[src/rtl/alu_cmd_sequencer_pkg.sv]
// Shared opcodes, ALU select codes and FSM state encoding for the
// accumulator-style ALU command sequencer.
package alu_seq_pkg;

  // Command opcodes carried on cmd_op
  localparam logic [2:0] OP_LOAD  = 3'b000;
  localparam logic [2:0] OP_NOT   = 3'b001;
  localparam logic [2:0] OP_ADD   = 3'b010;
  localparam logic [2:0] OP_SUB   = 3'b011;
  localparam logic [2:0] OP_DBL   = 3'b100;
  localparam logic [2:0] OP_MUL   = 3'b101;
  localparam logic [2:0] OP_EMIT  = 3'b110;
  localparam logic [2:0] OP_CLEAR = 3'b111;

  // Select codes understood by the attached combinational ALU
  localparam logic [1:0] SEL_NOT = 2'b00;
  localparam logic [1:0] SEL_ADD = 2'b01;
  localparam logic [1:0] SEL_SUB = 2'b10;
  localparam logic [1:0] SEL_DBL = 2'b11;

  typedef enum logic [1:0] {
    ST_IDLE = 2'b00,
    ST_EXEC = 2'b01,
    ST_MULT = 2'b10,
    ST_EMIT = 2'b11
  } state_t;

endpackage

[src/rtl/alu_cmd_sequencer_if.sv]
// Bundle of the command channel, result channel and ALU port signals
// seen by the sequencer.
//
// Handshake rule for both channels: a transfer happens on a rising clk
// edge where valid && ready are both high. A producer holds valid and its
// payload stable until that edge; ready never depends combinationally on
// valid.
interface alu_cmd_sequencer_if
  import alu_seq_pkg::*;
#(
  parameter int WIDTH = 4
);
  logic             cmd_valid;
  logic             cmd_ready;
  logic [2:0]       cmd_op;
  logic [WIDTH-1:0] cmd_data;

  logic [WIDTH-1:0] alu_a;
  logic [WIDTH-1:0] alu_b;
  logic [1:0]       alu_sel;
  logic [WIDTH-1:0] alu_y;

  logic             res_valid;
  logic             res_ready;
  logic [WIDTH-1:0] res_data;
  logic             res_zero;

  logic             busy;
  state_t           state_dbg;

  // Environment side: issues commands, answers ALU, consumes results
  modport master (
    output cmd_valid, cmd_op, cmd_data, alu_y, res_ready,
    input  cmd_ready, alu_a, alu_b, alu_sel, res_valid, res_data, res_zero,
           busy, state_dbg
  );

  // Sequencer side
  modport slave (
    input  cmd_valid, cmd_op, cmd_data, alu_y, res_ready,
    output cmd_ready, alu_a, alu_b, alu_sel, res_valid, res_data, res_zero,
           busy, state_dbg
  );
endinterface

[src/rtl/alu_cmd_sequencer.sv]
// Accumulator-style command sequencer driving an external combinational
// ALU. Holds the accumulator, steps multi-cycle multiply as repeated ADD,
// and hands accumulator snapshots out on the result channel.
module alu_cmd_sequencer
  import alu_seq_pkg::*;
#(
  parameter int WIDTH = 4
) (
  input logic                clk,
  input logic                rst,
  alu_cmd_sequencer_if.slave bus
);

  state_t           state;
  logic [WIDTH-1:0] acc;
  logic [WIDTH-1:0] opnd;
  logic [1:0]       sel_q;
  logic [WIDTH-1:0] mul_base;
  logic [WIDTH-1:0] cnt;
  logic [WIDTH-1:0] res_data_q;
  logic             res_zero_q;
  logic [WIDTH-1:0] alu_b_c;
  logic [1:0]       alu_sel_c;

  // Main FSM: command accept, ALU write-back, multiply stepping, result hold
  always_ff @(posedge clk or posedge rst) begin
    if (rst) begin
      state      <= ST_IDLE;
      acc        <= '0;
      opnd       <= '0;
      sel_q      <= SEL_NOT;
      mul_base   <= '0;
      cnt        <= '0;
      res_data_q <= '0;
      res_zero_q <= 1'b1;
    end else begin
      case (state)
        ST_IDLE: begin
          if (bus.cmd_valid) begin
            case (bus.cmd_op)
              OP_LOAD:  acc <= bus.cmd_data;
              OP_CLEAR: acc <= '0;
              OP_NOT: begin
                opnd  <= bus.cmd_data;
                sel_q <= SEL_NOT;
                state <= ST_EXEC;
              end
              OP_ADD: begin
                opnd  <= bus.cmd_data;
                sel_q <= SEL_ADD;
                state <= ST_EXEC;
              end
              OP_SUB: begin
                opnd  <= bus.cmd_data;
                sel_q <= SEL_SUB;
                state <= ST_EXEC;
              end
              OP_DBL: begin
                opnd  <= bus.cmd_data;
                sel_q <= SEL_DBL;
                state <= ST_EXEC;
              end
              OP_MUL: begin
                // Product is built by adding the old acc 'data' times onto 0
                mul_base <= acc;
                cnt      <= bus.cmd_data;
                acc      <= '0;
                state    <= ST_MULT;
              end
              OP_EMIT: begin
                res_data_q <= acc;
                res_zero_q <= (acc == '0);
                state      <= ST_EMIT;
              end
              default: ;
            endcase
          end
        end
        ST_EXEC: begin
          acc   <= bus.alu_y;
          state <= ST_IDLE;
        end
        ST_MULT: begin
          if (cnt == '0) begin
            state <= ST_IDLE;
          end else begin
            acc <= bus.alu_y;
            cnt <= cnt - 1'b1;
          end
        end
        ST_EMIT: begin
          if (bus.res_ready) state <= ST_IDLE;
        end
        default: state <= ST_IDLE;
      endcase
    end
  end

  // ALU operand B / select: decoded from state and latched operands only
  always_comb begin
    alu_b_c   = '0;
    alu_sel_c = SEL_NOT;
    case (state)
      ST_EXEC: begin
        alu_b_c   = opnd;
        alu_sel_c = sel_q;
      end
      ST_MULT: begin
        alu_b_c   = mul_base;
        alu_sel_c = SEL_ADD;
      end
      default: ;
    endcase
  end

  assign bus.cmd_ready = (state == ST_IDLE);
  assign bus.busy      = (state != ST_IDLE);
  assign bus.res_valid = (state == ST_EMIT);
  assign bus.res_data  = res_data_q;
  assign bus.res_zero  = res_zero_q;
  assign bus.alu_a     = acc;
  assign bus.alu_b     = alu_b_c;
  assign bus.alu_sel   = alu_sel_c;
  assign bus.state_dbg = state;

endmodule

[src/flat_wrapper.sv]
// flat-port wrapper written by rule: the top's interface ports become plain ports
module alu_cmd_sequencer_flat import alu_seq_pkg::*;
#(
  parameter int WIDTH = 4
)
  (clk, rst, bus_cmd_valid, bus_cmd_op, bus_cmd_data, bus_alu_y, bus_res_ready, bus_cmd_ready, bus_alu_a, bus_alu_b, bus_alu_sel, bus_res_valid, bus_res_data, bus_res_zero, bus_busy, bus_state_dbg);
  alu_cmd_sequencer_if #(.WIDTH(WIDTH)) bus_i ();
  input logic clk;
  input logic rst;
  input wire logic [$bits(bus_i.cmd_valid)-1:0] bus_cmd_valid;
  input wire logic [$bits(bus_i.cmd_op)-1:0] bus_cmd_op;
  input wire logic [$bits(bus_i.cmd_data)-1:0] bus_cmd_data;
  input wire logic [$bits(bus_i.alu_y)-1:0] bus_alu_y;
  input wire logic [$bits(bus_i.res_ready)-1:0] bus_res_ready;
  output wire logic [$bits(bus_i.cmd_ready)-1:0] bus_cmd_ready;
  output wire logic [$bits(bus_i.alu_a)-1:0] bus_alu_a;
  output wire logic [$bits(bus_i.alu_b)-1:0] bus_alu_b;
  output wire logic [$bits(bus_i.alu_sel)-1:0] bus_alu_sel;
  output wire logic [$bits(bus_i.res_valid)-1:0] bus_res_valid;
  output wire logic [$bits(bus_i.res_data)-1:0] bus_res_data;
  output wire logic [$bits(bus_i.res_zero)-1:0] bus_res_zero;
  output wire logic [$bits(bus_i.busy)-1:0] bus_busy;
  output wire logic [$bits(bus_i.state_dbg)-1:0] bus_state_dbg;
  assign bus_i.cmd_valid = bus_cmd_valid;
  assign bus_i.cmd_op = bus_cmd_op;
  assign bus_i.cmd_data = bus_cmd_data;
  assign bus_i.alu_y = bus_alu_y;
  assign bus_i.res_ready = bus_res_ready;
  assign bus_cmd_ready = bus_i.cmd_ready;
  assign bus_alu_a = bus_i.alu_a;
  assign bus_alu_b = bus_i.alu_b;
  assign bus_alu_sel = bus_i.alu_sel;
  assign bus_res_valid = bus_i.res_valid;
  assign bus_res_data = bus_i.res_data;
  assign bus_res_zero = bus_i.res_zero;
  assign bus_busy = bus_i.busy;
  assign bus_state_dbg = bus_i.state_dbg;
  alu_cmd_sequencer #(.WIDTH(WIDTH)) u_core (.clk(clk), .rst(rst), .bus(bus_i));
endmodule
[config.mk]
export PLATFORM = ihp-sg13g2
export DESIGN_NAME = alu_cmd_sequencer_flat
export DESIGN_NICKNAME = d
export VERILOG_FILES = /design/src/rtl/alu_cmd_sequencer_pkg.sv /design/src/rtl/alu_cmd_sequencer_if.sv /design/src/rtl/alu_cmd_sequencer.sv /design/src/flat_wrapper.sv
export SDC_FILE = /design/constraint.sdc
export NUM_CORES = 1
export LEC_CHECK = 0
export BUFFER_PORTS_ARGS = -buffer_cell sg13g2_buf_4
export CELL_PAD_IN_SITES_DETAIL_PLACEMENT = 1
export CELL_PAD_IN_SITES_GLOBAL_PLACEMENT = 2
export CORE_MARGIN = 22
export CORE_UTILIZATION = 32
export DETAILED_ROUTE_END_ITERATION = 10
export PLACE_DENSITY_LB_ADDON = 0.1
export SKIP_CTS_REPAIR_TIMING = 1
export SKIP_LAST_GASP = 1
export SLEW_MARGIN = 30
export SYNTH_ARGS = -nofsm -noshare
export SYNTH_HDL_FRONTEND = slang
export SYNTH_SLANG_ARGS = --single-unit
[constraint.sdc]
create_clock -name clk -period 1.05 [get_ports clk]
set_input_delay 0.21 -clock clk [delete_from_list [all_inputs] [get_ports clk]]
set_output_delay 0.21 -clock clk [all_outputs]
set_load 0.02 [all_outputs]
======== After elaboration in Yosys (flattened, before gate mapping) ========
Cells that the tools add are included.
cells by class
  bitwise logic cells ..................... 0
  order comparisons ....................... 0
  $mul .................................... 0
  div/mod/pow operators ................... 0
  multiplexer cells ....................... 16
  reductions and logical operators ........ 17
  shift operators ......................... 0
  $add $sub $neg .......................... 1
  eq/ne operators ......................... 17
operator list
  kind                                                    count
  case mux 4 bit (2 select lines)                         3
  2-to-1 mux 4 bit                                        5
  case mux 2 bit (4 select lines)                         2
  equality test 3 bit (second input constant)             4
  case mux 4 bit (3 select lines)                         1
  AND reduction 3 bit                                     4
  AND reduction 4 bit                                     3
  logical NOT 4 bit                                       2
  equality test 3 x 2 -> 1 bit (second input constant)    2
  2-to-1 mux 2 bit                                        3
  inequality test 2 bit (second input constant)           3
  case mux 2 bit (3 select lines)                         1
  equality test 2 bit (second input constant)             2
  inequality test 2 x 1 -> 1 bit (second input constant)  2
  inequality test 4 x 2 -> 1 bit (second input constant)  1
  case mux 2 bit (2 select lines)                         1
  nonzero test 2 bit                                      2
  nonzero test 4 bit                                      1
  OR reduction 4 bit                                      1
  subtractor 4 x 1 -> 4 bit (second input constant)       1
  equality test 3 x 1 -> 1 bit (second input constant)    1
  logical NOT 3 bit                                       1
  inequality test 3 x 2 -> 1 bit (second input constant)  1
  nonzero test 3 bit                                      1
  3 further kinds                                         3
storage, ports and cells
  RAM bits ................................ 0
  logic and storage cells ................. 59
  bits of input ports ..................... 15
  output and inout bits ................... 20
  bits in read-only memories .............. 0
  memories kept ........................... 0
  latch bits .............................. 0
  register bits after elaboration ......... 25

======== Logic depth before layout (Yosys ltp) ========
Gate-level depths: netlist of run 1.
  depth in word-level cells ............... 5
  gate-level depth with buffers ........... 8

======== Least setup slack after synthesis of run 1 ========
Ideal clock, no wire load.
  kind .................................... reg2reg
  start point ............................. register u_core.state[0] (netlist: u_core.bus.state_dbg[0])
  end point ............................... register u_core.res_data_q[2] (netlist: u_core.bus.res_data[2])
  cell stages (with the launch flop) ...... 8
  data required time ...................... 0.928 ns
  slack ................................... -0.122 ns
  arrival ................................. 1.050 ns
  path through ............................ dfrbpq_1 -> buf_8 -> or2_1 -> buf_4 -> inv_2 -> nand2_2 -> nor3_2 -> mux2_1
on the way
  cells in the longest elaborated chain, start to end .. 2
RTL lines
  element                               RTL line                 RTL
  start: declaration                    alu_cmd_sequencer.sv:14  state_t state;
  start signal: assignment              alu_cmd_sequencer.sv:28  state <= ST_IDLE;
  start signal: assignment              alu_cmd_sequencer.sv:46  state <= ST_EXEC;
  start signal: assignment              alu_cmd_sequencer.sv:51  state <= ST_EXEC;
  logical NOT 2 bit                     -
  named net bus_cmd_ready               flat_wrapper.sv:15       output wire logic [$bits(bus_i.cmd_ready)-1:0] bus_cmd_ready;
  AND reduction 3 bit (no source line)  -
  end signal: assignment                alu_cmd_sequencer.sv:34  res_data_q <= '0;
  end signal: assignment                alu_cmd_sequencer.sv:71  res_data_q <= acc;
  end: declaration                      alu_cmd_sequencer.sv:20  logic [WIDTH-1:0] res_data_q;
The timed path passes the listed nets, and every way through them passes these cells.
A chain may end at the register's enable or synchronous reset.

======== Worst setup path after layout of run 1 ========
  start point ............................. register u_core.state[0] (netlist: u_core.bus.state_dbg[0])
  end point ............................... output bus_alu_b[3]
on the way
  cells in the longest elaborated chain, start to end .. 2
RTL lines
  element                                                                     RTL line                  RTL
  equality test 2 bit / equality test 2 x 1 -> 1 bit (equally long branches)  alu_cmd_sequencer.sv:103  case (state)
  case mux 4 bit (2 select lines) *                                           alu_cmd_sequencer.sv:103
  end: declaration                                                            flat_wrapper.sv:17        output wire logic [$bits(bus_i.alu_b)-1:0] bus_alu_b;
Every way passes the cells marked *; elsewhere a longest branch is shown, timed or not.

==> implementation parameters, run 1 <==
Parameter                              Value

Clock tree
  Worst-Skew Late Latency    ~0.2 ns
  Clock tree from TritonCTS    done
  TritonCTS Buffers    5
  Root buffer selected by CTS    sg13g2_buf_4
  # H-tree levels    2
  Buffer depth of the longest clock path    2
  Clk slew on worst S/H paths    around 0.050 ns
  TritonCTS Sinks    25

Placed design
  Placement-stage cell area    3170 µm²
  Post-detailed-placement half-perimeter wirelength    4720 µm
  Weighted congestion at the end of routability-driven global placement    a little over 0.5
  Count of input and output buffers    34

Final layout
  Growth of design area from synthesis to finish    40.4%
  Diode insertion count for antenna repair    0
  Ratio of cells with drive above 1 in the final layout    between 20% and 30%
  Number of fill cells    between 500 and 600
  Nets    240
  Most common library cell in the layout ignoring fill and taps    sg13g2_buf_4
  Finished Cell Area    around 3500 µm²
  Most used cells in the layout excluding fill and tap cells    37 x sg13g2_buf_4, 32 x sg13g2_buf_1, 23 x sg13g2_o21ai_1, 23 x sg13g2_dfrbpq_1, 20 x sg13g2_inv_1

Power
  Power Total    4300 µW
  Worst ir drop on vdd    0.00850 V
  Leak    0.263 µW
  Areal power density over the cells    1240 nW/µm²

Floorplan
  Starting Density    between 30 and 40%
  Number of well taps    0
  Die area    approximately 17,000 µm²
  Row Count    23
  IO Count    35
  Vertical die dimension    about 130 µm
  Width of the die    132 µm
  Floorplan Core Area    7640 µm²

Timing
  Worst clock skew    0.00682 ns
  Total negative slack    -0.0824 ns
  Number of endpoints failing setup at the final stage    12
  Normalized max-slew margin    90.0%
  Tmin final    1.07 ns
  Worst-margin pin slew    about 0.25 ns
  Final worst setup slack    -0.0187 ns
  Final Hold Viols    0
  Pins Over Slew Limit    0
  Pins over their fanout limit    0
  Highest achievable clock rate    0.936 GHz
  Post-route clock period utilization    102%
  Hold slack    approximately 0.16 ns
  Setup repair after global routing missed its margin    true

Setup path
  Worst setup path startpoint    u_core.bus.state_dbg[0]$_DFFE_PP0P_
  Worst Path Arrival    between 0.8 and 0.9 ns
  Sort of element at the end of the critical path    output port
  Critical Setup Path Class    register to output port
  Worst reg2reg path startpoint    u_core.bus.state_dbg[0]$_DFFE_PP0P_
  Top fanout value on the critical path    7
  Worst setup SP type    register
  Critical path required time    0.84 ns

Global routing
  Maximum number of pins on one net before global-route repair    9
  Number of global-route vias before repair    1,349
  GRT Overall Usage    under 10%
  First-pass GRT wire length    between 8000 and 9000 µm
  Leftover overflow at the end of global routing    0
  Antenna violations before repair    0

Hold path
  Startpoint of the worst hold path    bus_res_ready
  Min-Delay Path Class    primary input to register

Detailed routing
  Number of DRC violations after detailed-routing iteration 0    59
  Routed wire length on Metal3    between 2000 and 3000 µm
  Wire length on Metal4    approximately 18 µm
  Number of detailed-routing iterations run before antenna repair    3
  Routed wire length per instance    26.8 µm
  Routed Wire Length    just over 6000 µm
  Remaining routing DRC violations    0
  Number of routed nets with antenna violations    0
  Average vias per placed instance    5.64
  Metal2 WL    around 3500 µm
  Via count    1,275

Synth
  Post-Synthesis Net Count    163
  Sequential area share after synthesis    49.5%
  Avg Inst Size Synth    about 17 µm²
  Yosys reg bits    25
  Synthesized instance count    148
  Number of synthesis warnings    1
  Synthesized area    2480 µm²
  Cell variety after synth    31

Status
  Result of the run    finished, violations left
  Violated checks    negative setup slack

Flow run
  Count of maximum capacitance violations    0
[metal layers]
layer | up-vias | global-route usage, % | share of wire, %
Metal1 | 679 | - | -
Metal2 | 592 | 11.6 | 57
Metal3 | 4 | 7.33 | 43
Metal4 | 0 | 0 | 0.30
Metal5 | - | 0 | 0
[report_power, final]
part	switching, µW	internal [µW]
sequential	188	1850
clock	223	185
combinational	856	995
total	1270	3030
[path summary, 6_finish.rpt]
| kind | slack (ns) | cells past startpoint | to |
|---|---|---|---|
| min in group asynchronous | 0.42 | 2 | u_core.bus.state_dbg[0]$_DFFE_PP0P_ |
| min reg2reg | 0.29 | 2 | u_core.opnd[2]$_DFFE_PP0P_ |
| max reg2reg | -0.01 | 5 | u_core.cnt[2]$_DFFE_PP0P_ |
| max in group asynchronous | 0.41 | 3 | u_core.bus.alu_a[0]$_DFFE_PP0P_ |
| max | -0.02 | 6 | bus_alu_b[3] |
| min | 0.16 | 2 | u_core.bus.state_dbg[0]$_DFFE_PP0P_ |
[cells by family (layout without fill, tap and decap cells)]
logic type / count (synthesis) / after routing / share of synthesized area, %
simple gates: 45 / 45 / 17.0
compound gates: 36 / 36 / 14.0
xor+xnor: 3 / 3 / 1.76
buf+inv: 26 / 104 / 8.28
mux: 13 / 13 / 9.52
flops: 25 / 25 / 49.5
[flip-flops by register name, summed over array words and instances (netlist names)]
signal and count:
u_core.bus.alu_a 4, u_core.bus.res_data 4, u_core.cnt 4, u_core.mul_base 4
u_core.opnd 4, u_core.bus.state_dbg 2, u_core.sel_q 2, u_core.bus.res_zero 1
[cells in the mapped netlist]
cell type        instances  area (µm²)
sg13g2_nand2_1          13        94.3
sg13g2_nand3_1           5        45.4
sg13g2_or3_1             1        12.7
sg13g2_a221oi_1          1        14.5
sg13g2_nand3b_1          2        25.4
sg13g2_nor2_1            5        36.3
sg13g2_nor4_2            1        21.8
sg13g2_nand2_2           1        10.9
sg13g2_xor2_1            2        29.0
sg13g2_nor4_1            2        21.8
sg13g2_nor2b_1           1        9.07
sg13g2_nor3_1            3        27.2
sg13g2_a21o_1            1        12.7
sg13g2_or4_1             1        14.5
sg13g2_dfrbpq_1         25        1220
sg13g2_buf_4             1        14.5
sg13g2_nand2b_1          2        18.1
sg13g2_a22oi_1           6        65.1
sg13g2_inv_2             1        7.26
sg13g2_xnor2_1           1        14.5
sg13g2_buf_1             1        7.26
sg13g2_and2_1            1        9.07
sg13g2_mux2_1           13         236
sg13g2_o21ai_1          23         209
sg13g2_inv_1            17        92.5
sg13g2_nor3_2            1        16.3
sg13g2_nand4_1           2        21.8
sg13g2_or2_1             4        36.3
sg13g2_buf_8             2        47.2
sg13g2_a21oi_1           5        45.4
sg13g2_buf_2             4        36.3
[worst max-delay path, stage by stage (launching register included)]
cell and delay, ns:
sg13g2_dfrbpq_2 0.21, sg13g2_buf_8 0.08, sg13g2_nor2b_2 0.06, sg13g2_buf_8 0.10, sg13g2_a22oi_1 0.07, sg13g2_inv_1 0.04, sg13g2_buf_4 0.10
[layout make-up]
class | instances | area, µm² | area share (%)
inverter | 18 | 111 | 3.18
clock buffer | 5 | 72.6 | 2.09
clock inverter | 3 | 16.3 | 0.470
sequential | 25 | 1230 | 35.3
multi-input combinational | 97 | 1070 | 30.6
timing repair buffer | 78 | 983 | 28.3
[per-stage QoR]
stage,utilization (%),instances,setup WS (ns)
floorplan,-,148,-0.0256
global placement,41.5,204,-0.0580
detailed placement,41.5,204,-0.0888
CTS,42.7,212,-0.120
global route,45.5,226,-0.0811
finish,45.5,226,-0.0187
(Power assumes the default switching activity.)
==> run 2: changes to the inputs <==
CORE_UTILIZATION = 35   (was 32)
SKIP_LAST_GASP = not set   (was 1)
SLEW_MARGIN = 20   (was 30)
clock period = 1 ns   (was 1.05 ns; I/O delays follow)
==> implementation parameters, run 2 (same netlist as run 1, synthesis figures left out) <==
Parameter                              Value

Global routing
  Maximum number of pins on one net before global-route repair    9 (unchanged)
  Leftover overflow at the end of global routing    0 (unchanged)
  Antenna violations before repair    0 (unchanged)
  First-pass GRT wire length    9240 µm (was 8870 µm)
  GRT Overall Usage    5.19% (was 4.61%)
  Number of global-route vias before repair    1,398 (was 1,349)

Detailed routing
  Routed wire length per instance    27.2 µm (was 26.8 µm)
  Metal2 WL    3470 µm (about the same)
  Top routing layer in use    Metal4 (unchanged)
  Wire length on Metal4    59 µm (was 18 µm)
  Number of detailed-routing iterations run before antenna repair    4 (was 3)
  Number of DRC violations after detailed-routing iteration 0    47 (was 59)
  Average vias per placed instance    5.79 (was 5.64)
  Via count    1,320 (was 1,275)
  Remaining routing DRC violations    0 (unchanged)
  Routed Wire Length    6210 µm (was 6070 µm)
  Number of routed nets with antenna violations    0 (unchanged)
  Routed wire length on Metal3    2680 µm (was 2580 µm)

Power
  Logic pwr share    46.5% (was 43.1%)
  Switching Fraction    29.2% (was 29.5%)
  Leak    0.218 µW (was 0.263 µW)
  Internal power of the cells    3380 µW (was 3030 µW)
  Worst ir drop on vdd    0.0129 V (was 0.00850 V)
  Net Switching    1390 µW (was 1270 µW)
  Power Total    4770 µW (was 4300 µW)
  Areal power density over the cells    1320 nW/µm² (was 1240 nW/µm²)
  Portion of total power attributed to the clock network    8.9% (was 9.5%)
  Sequential cell fraction of total power    44.6% (was 47.4%)

Final layout
  Layout Cells excl Fill    228 (was 226)
  Growth of design area from synthesis to finish    46.4% (was 40.4%)
  Finished Cell Area    3630 µm² (was 3480 µm²)
  Most common library cell in the layout ignoring fill and taps    sg13g2_buf_4 (unchanged)
  Most used cells in the layout excluding fill and tap cells    35 x sg13g2_buf_4, 30 x sg13g2_buf_1, 23 x sg13g2_o21ai_1, 23 x sg13g2_dfrbpq_1, 19 x sg13g2_inv_1 (was 37 x sg13g2_buf_4, 32 x sg13g2_buf_1, 23 x sg13g2_o21ai_1, 23 x sg13g2_dfrbpq_1, 20 x sg13g2_inv_1)
  Nets    242 (was 240)
  Diode insertion count for antenna repair    0 (unchanged)
  Final core occ    51.9% (was 45.5%)
  Ratio of cells with drive above 1 in the final layout    30.3% (was 26.5%)

Timing
  Number of endpoints failing setup at the final stage    14 (was 12)
  Final Hold Viols    0 (unchanged)
  Hold slack    0.158 ns (was 0.159 ns)
  Normalized max-slew margin    92.1% (was 90.0%)
  Final worst setup slack    -0.0852 ns (was -0.0187 ns)
  Tmin final    roughly 1.1 ns
  Post-route clock period utilization    109%
  Worst-margin pin slew    0.198 ns (was 0.251 ns)
  Highest achievable clock rate    0.921 GHz
  Pins Over Slew Limit    0 (unchanged)
  Setup repair after global routing missed its margin    true (unchanged)
  Worst clock skew    0.00669 ns (was 0.00682 ns)
  Pins over their fanout limit    0 (unchanged)

Floorplan
  Die area    16,400 µm² (was 17,400 µm²)
  Number of well taps    0 (unchanged)
  Starting Density    35.5% (was 32.4%)
  IO Count    35 (unchanged)
  Floorplan Core Area    6990 µm² (was 7640 µm²)
  Vertical die dimension    128 µm (was 132 µm)
  Row Count    22 (was 23)
  Width of the die    128 µm (was 132 µm)

Setup path
  Critical path required time    0.80 ns (was 0.84 ns)
  Worst setup SP type    register (unchanged)
  Top fanout value on the critical path    8 (was 7)
  Sort of element at the end of the critical path    output port (unchanged)
  Worst Path Arrival    0.89 ns (was 0.86 ns)
  Critical Setup Path Class    register to output port (unchanged)

Status
  Result of the run    finished, violations left (unchanged)
  Violated checks    negative setup slack (unchanged)

Placed design
  Post-detailed-placement half-perimeter wirelength    4860 µm (was 4720 µm)
  Count of placed standard cells including taps    208 (was 204)
  Placement-stage cell area    3210 µm² (was 3170 µm²)
  Weighted congestion at the end of routability-driven global placement    0.517 (was 0.512)
  Count of input and output buffers    34 (unchanged)

Clock tree
  Clock tree from TritonCTS    done (unchanged)
  # H-tree levels    2 (unchanged)
  Clk slew on worst S/H paths    0.05 ns (about the same)
  Buffer depth of the longest clock path    2 (unchanged)
  TritonCTS Sinks    25 (unchanged)
  Root buffer selected by CTS    sg13g2_buf_4 (unchanged)
  Worst-Skew Late Latency    0.20 ns (about the same)
  TritonCTS Buffers    5 (unchanged)

Hold path
  Min-Delay Path Class    primary input to register (unchanged)

Flow run
  Count of maximum capacitance violations    0 (unchanged)
==> run 2: cell types whose count changed in the layout (fill, tap and decap cells not counted), moves of 2 or more <==
cell / change
sg13g2_buf_8: +3
sg13g2_nor2_2: +2
sg13g2_buf_4: -2
sg13g2_buf_16: +2
sg13g2_nor2_1: -2
sg13g2_buf_1: -2
==> run 2: power by group through the flow <==
stage	combinational, µW	sequential [µW]	clock, µW
floorplan	902	2190	0
global placement	1720	2120	0
detailed placement	1770	2140	0
CTS	1780	2110	435
global route	2410	2160	464
finish	2220	2130	425
==> run 2: routing by layer <==
metal | GRT usage (%) | vias to the layer above
Metal3 | 8.15 | 12
Metal5 | 0 | -
Metal2 | 13.3 | 615
Metal4 | 0 | 0
Metal1 | - | 693
==> run 2: final timing paths <==
kind	from	end	slack [ns]	depth (start not counted)
max reg2reg	u_core.bus.state_dbg[0]$_DFFE_PP0P_	u_core.bus.res_data[3]$_DFFE_PP0P_	-0.04	7
max in group asynchronous	rst	u_core.opnd[1]$_DFFE_PP0P_	0.40	3
min in group asynchronous	rst	u_core.bus.alu_a[3]$_DFFE_PP0P_	0.36	2
min reg2reg	u_core.opnd[0]$_DFFE_PP0P_	u_core.opnd[0]$_DFFE_PP0P_	0.29	2
max	u_core.bus.state_dbg[1]$_DFFE_PP0P_	bus_alu_b[0]	-0.09	6
min	bus_res_ready	u_core.bus.state_dbg[0]$_DFFE_PP0P_	0.16	2
==> run 2: final cells by class <==
type                    count  area (µm²)
multi-input cells          97        1080
flip-flops and latches     25        1230
inverters                  18         116
fillers                   472        3360
clock inverters             3        16.3
clock buffers               5        72.6
repair buffers             80        1110
==> run 2: through the flow <==
stage,worst slack [ns],setup TNS [ns]
final,-0.0852,-0.692
after global routing,-0.137,-1.98
after CTS,-0.251,-1.92
after detailed placement,-0.0737,-0.616
after global placement,-0.0717,-0.405
after floorplan,-0.0755,-1.11
==> run 2: critical path, cell delays in order, from the launching register on <==
cell	delay, ns
sg13g2_dfrbpq_2	0.20
sg13g2_buf_8	0.08
sg13g2_nor2b_2	0.11
sg13g2_buf_8	0.09
sg13g2_a22oi_1	0.07
sg13g2_inv_1	0.06
sg13g2_buf_8	0.08
==> run 3: changes to the inputs <==
CORE_UTILIZATION = 36   (was 35)
CTS_BUF_LIST = sg13g2_buf_2 sg13g2_buf_4 sg13g2_buf_8   (was not set)
PLACE_DENSITY_LB_ADDON = 0.05   (was 0.1)
==> implementation parameters, run 3 (same netlist as run 1, synthesis figures left out) <==
Parameter                              Value

Status
  Result of the run    finished, violations left (unchanged)
  Violated checks    negative setup slack (unchanged)

Power
  Areal power density over the cells    1300 nW/µm² (was 1320 nW/µm²)
  Leak    0.200 µW (was 0.218 µW)
  Switching Fraction    28.9% (was 29.2%)
  Sequential cell fraction of total power    47.1% (was 44.6%)
  Logic pwr share    43.8% (was 46.5%)
  Internal power of the cells    3230 µW (was 3380 µW)
  Portion of total power attributed to the clock network    9.2% (was 8.9%)
  Worst ir drop on vdd    0.00995 V (was 0.0129 V)
  Net Switching    1310 µW (was 1390 µW)

Final layout
  Most common library cell in the layout ignoring fill and taps    sg13g2_buf_4 (unchanged)
  Area taken by multi-input logic gates    1080 µm² (about the same)
  Finished Cell Area    3490 µm² (was 3630 µm²)
  Most used cells in the layout excluding fill and tap cells    34 x sg13g2_buf_4, 27 x sg13g2_buf_1, 23 x sg13g2_o21ai_1, 23 x sg13g2_dfrbpq_1, 20 x sg13g2_inv_1 (was 35 x sg13g2_buf_4, 30 x sg13g2_buf_1, 23 x sg13g2_o21ai_1, 23 x sg13g2_dfrbpq_1, 19 x sg13g2_inv_1)
  Final core occ    53.2% (was 51.9%)
  Number of fill cells    438 (was 472)
  Growth of design area from synthesis to finish    40.7% (was 46.4%)
  Area used by sequential logic in the layout    1230 µm² (unchanged)
  Ratio of cells with drive above 1 in the final layout    29.1% (was 30.3%)
  Diode insertion count for antenna repair    0 (unchanged)
  Nets    237 (was 242)

Timing
  Highest achievable clock rate    0.926 GHz (was 0.921 GHz)
  Normalized max-slew margin    91.3% (was 92.1%)
  Final Hold Viols    0 (unchanged)
  Post-route clock period utilization    108% (was 109%)
  Pins over their fanout limit    0 (unchanged)
  Number of endpoints failing setup at the final stage    13 (was 14)
  Worst-margin pin slew    0.219 ns (was 0.198 ns)
  Setup repair after global routing missed its margin    true (unchanged)
  Tmin final    1.08 ns (was 1.09 ns)
  Worst clock skew    0.00635 ns (was 0.00669 ns)
  Pins Over Slew Limit    0 (unchanged)
  Final worst setup slack    -0.0805 ns (was -0.0852 ns)

Floorplan
  Width of the die    127 µm (was 128 µm)
  Vertical die dimension    127 µm (was 128 µm)
  IO Count    35 (unchanged)
  Row Count    21 (was 22)
  Starting Density    37.8% (was 35.5%)
  Floorplan Core Area    6550 µm² (was 6990 µm²)
  Number of well taps    0 (unchanged)
  Die area    16,100 µm² (was 16,400 µm²)

Placed design
  Weighted congestion at the end of routability-driven global placement    0.487 (was 0.517)
  Placement-stage cell area    3180 µm² (was 3210 µm²)
  Post-detailed-placement half-perimeter wirelength    4580 µm (was 4860 µm)
  Worst slack, placed    -0.0594 ns (was -0.0737 ns)
  Count of input and output buffers    34 (unchanged)

Setup path
  Sort of element at the end of the critical path    output port (unchanged)
  Worst reg2reg path startpoint    u_core.bus.state_dbg[0]$_DFFE_PP0P_ (unchanged)
  Crit Reg-Reg Endpoint    u_core.bus.res_data[3]$_DFFE_PP0P_ (unchanged)
  R2r worst-path depth    7 (unchanged)
  R2R setup slack    -0.04 ns (about the same)
  Critical path required time    0.80 ns (about the same)
  Top fanout value on the critical path    6 (was 8)
  Critical Setup Path Class    register to output port (unchanged)
  Worst Path Arrival    0.88 ns (was 0.89 ns)
  Worst setup SP type    register (unchanged)

Hold path
  Startpoint of the worst hold path    bus_res_ready (unchanged)
  Worst hold endpoint    u_core.bus.state_dbg[0]$_DFFE_PP0P_ (unchanged)
  Cell count of the worst hold path    2 (unchanged)
  Min-Delay Path Class    primary input to register (unchanged)

Detailed routing
  Remaining routing DRC violations    0 (unchanged)
  Average vias per placed instance    5.60 (was 5.79)
  Number of DRC violations after detailed-routing iteration 0    55 (was 47)
  Routed wire length per instance    25.4 µm (was 27.2 µm)
  Via count    1,249 (was 1,320)
  Number of routed nets with antenna violations    0 (unchanged)
  Number of detailed-routing iterations run before antenna repair    4 (unchanged)
  Routed Wire Length    5660 µm (was 6210 µm)

Clock tree
  Worst-Skew Late Latency    0.19 ns (was 0.20 ns)
  Clk slew on worst S/H paths    0.05 ns (about the same)
  Root buffer selected by CTS    sg13g2_buf_4 (unchanged)
  Buffer depth of the longest clock path    2 (unchanged)
  TritonCTS Buffers    5 (unchanged)
  TritonCTS Sinks    25 (unchanged)
  # H-tree levels    2 (unchanged)
  Clock tree from TritonCTS    done (unchanged)

Global routing
  Leftover overflow at the end of global routing    0 (unchanged)
  Maximum number of pins on one net before global-route repair    9 (unchanged)
  First-pass GRT wire length    8820 µm (was 9240 µm)
  Antenna violations before repair    0 (unchanged)
  GRT Overall Usage    4.93% (was 5.19%)
  Number of global-route vias before repair    1,316 (was 1,398)

Flow run
  Count of maximum capacitance violations    0 (unchanged)
run 3: layout make-up:
type	instances	share of cell area (%)
Clock buffer	5	2.08
Clock inverter	3	0.469
Inverter	18	3.18
Multi-Input combinational cell	97	31.0
Sequential cell	25	35.2
Timing Repair Buffer	75	28.1
run 3: worst max-delay path by stage:
stage / startpoint / cells past startpoint / end
2_1_floorplan: u_core.bus.state_dbg[0]$_DFFE_PP0P_ / 6 / u_core.mul_base[2]$_DFFE_PP0P_
3_3_place_gp: bus_cmd_op[2] / 5 / u_core.mul_base[2]$_DFFE_PP0P_
3_5_place_dp: bus_cmd_op[2] / 7 / u_core.cnt[0]$_DFFE_PP0P_
4_1_cts: u_core.bus.state_dbg[1]$_DFFE_PP0P_ / 6 / bus_alu_b[3]
5_1_grt: u_core.bus.state_dbg[1]$_DFFE_PP0P_ / 6 / bus_alu_b[2]
6_report: u_core.bus.state_dbg[1]$_DFFE_PP0P_ / 6 / bus_alu_b[1]
run 3: power by group through the flow:
stage	combinational, µW	sequential, µW	clock, µW
after floorplan	902	2190	0
after global placement	1720	2130	0
after detailed placement	1760	2140	0
after CTS	1760	2130	434
after global routing	2150	2180	466
final	1990	2140	416
run 3: per-layer routing:
layer   up-vias  global-route usage [%]  wire [µm]
Metal1      680                       -          -
Metal2      552                    13.3       3310
Metal3       15                    7.17       2280
Metal5        -                       0          1
Metal4        2                       0         63
run 3: critical path: stages (launching register included):
cell and delay, ns:
sg13g2_dfrbpq_2 0.20, sg13g2_buf_8 0.07, sg13g2_nor2b_2 0.11, sg13g2_buf_8 0.09
sg13g2_a22oi_1 0.07, sg13g2_inv_1 0.06, sg13g2_buf_8 0.08
run 3: metrics by stage:
| stage | TNS (ns) | hold slack, ns | instances | total power (µW) |
|---|---|---|---|---|
| 6_report | -0.570 | 0.155 | 223 | 4540 |
| 3_3_place_gp | -0.112 | 0.278 | 205 | 3850 |
| 5_1_grt | -1.40 | 0.153 | 223 | 4800 |
| 3_5_place_dp | -0.230 | 0.289 | 205 | 3900 |
| 4_1_cts | -1.51 | 0.147 | 213 | 4320 |
| 2_1_floorplan | -1.11 | 0.263 | 148 | 3090 |
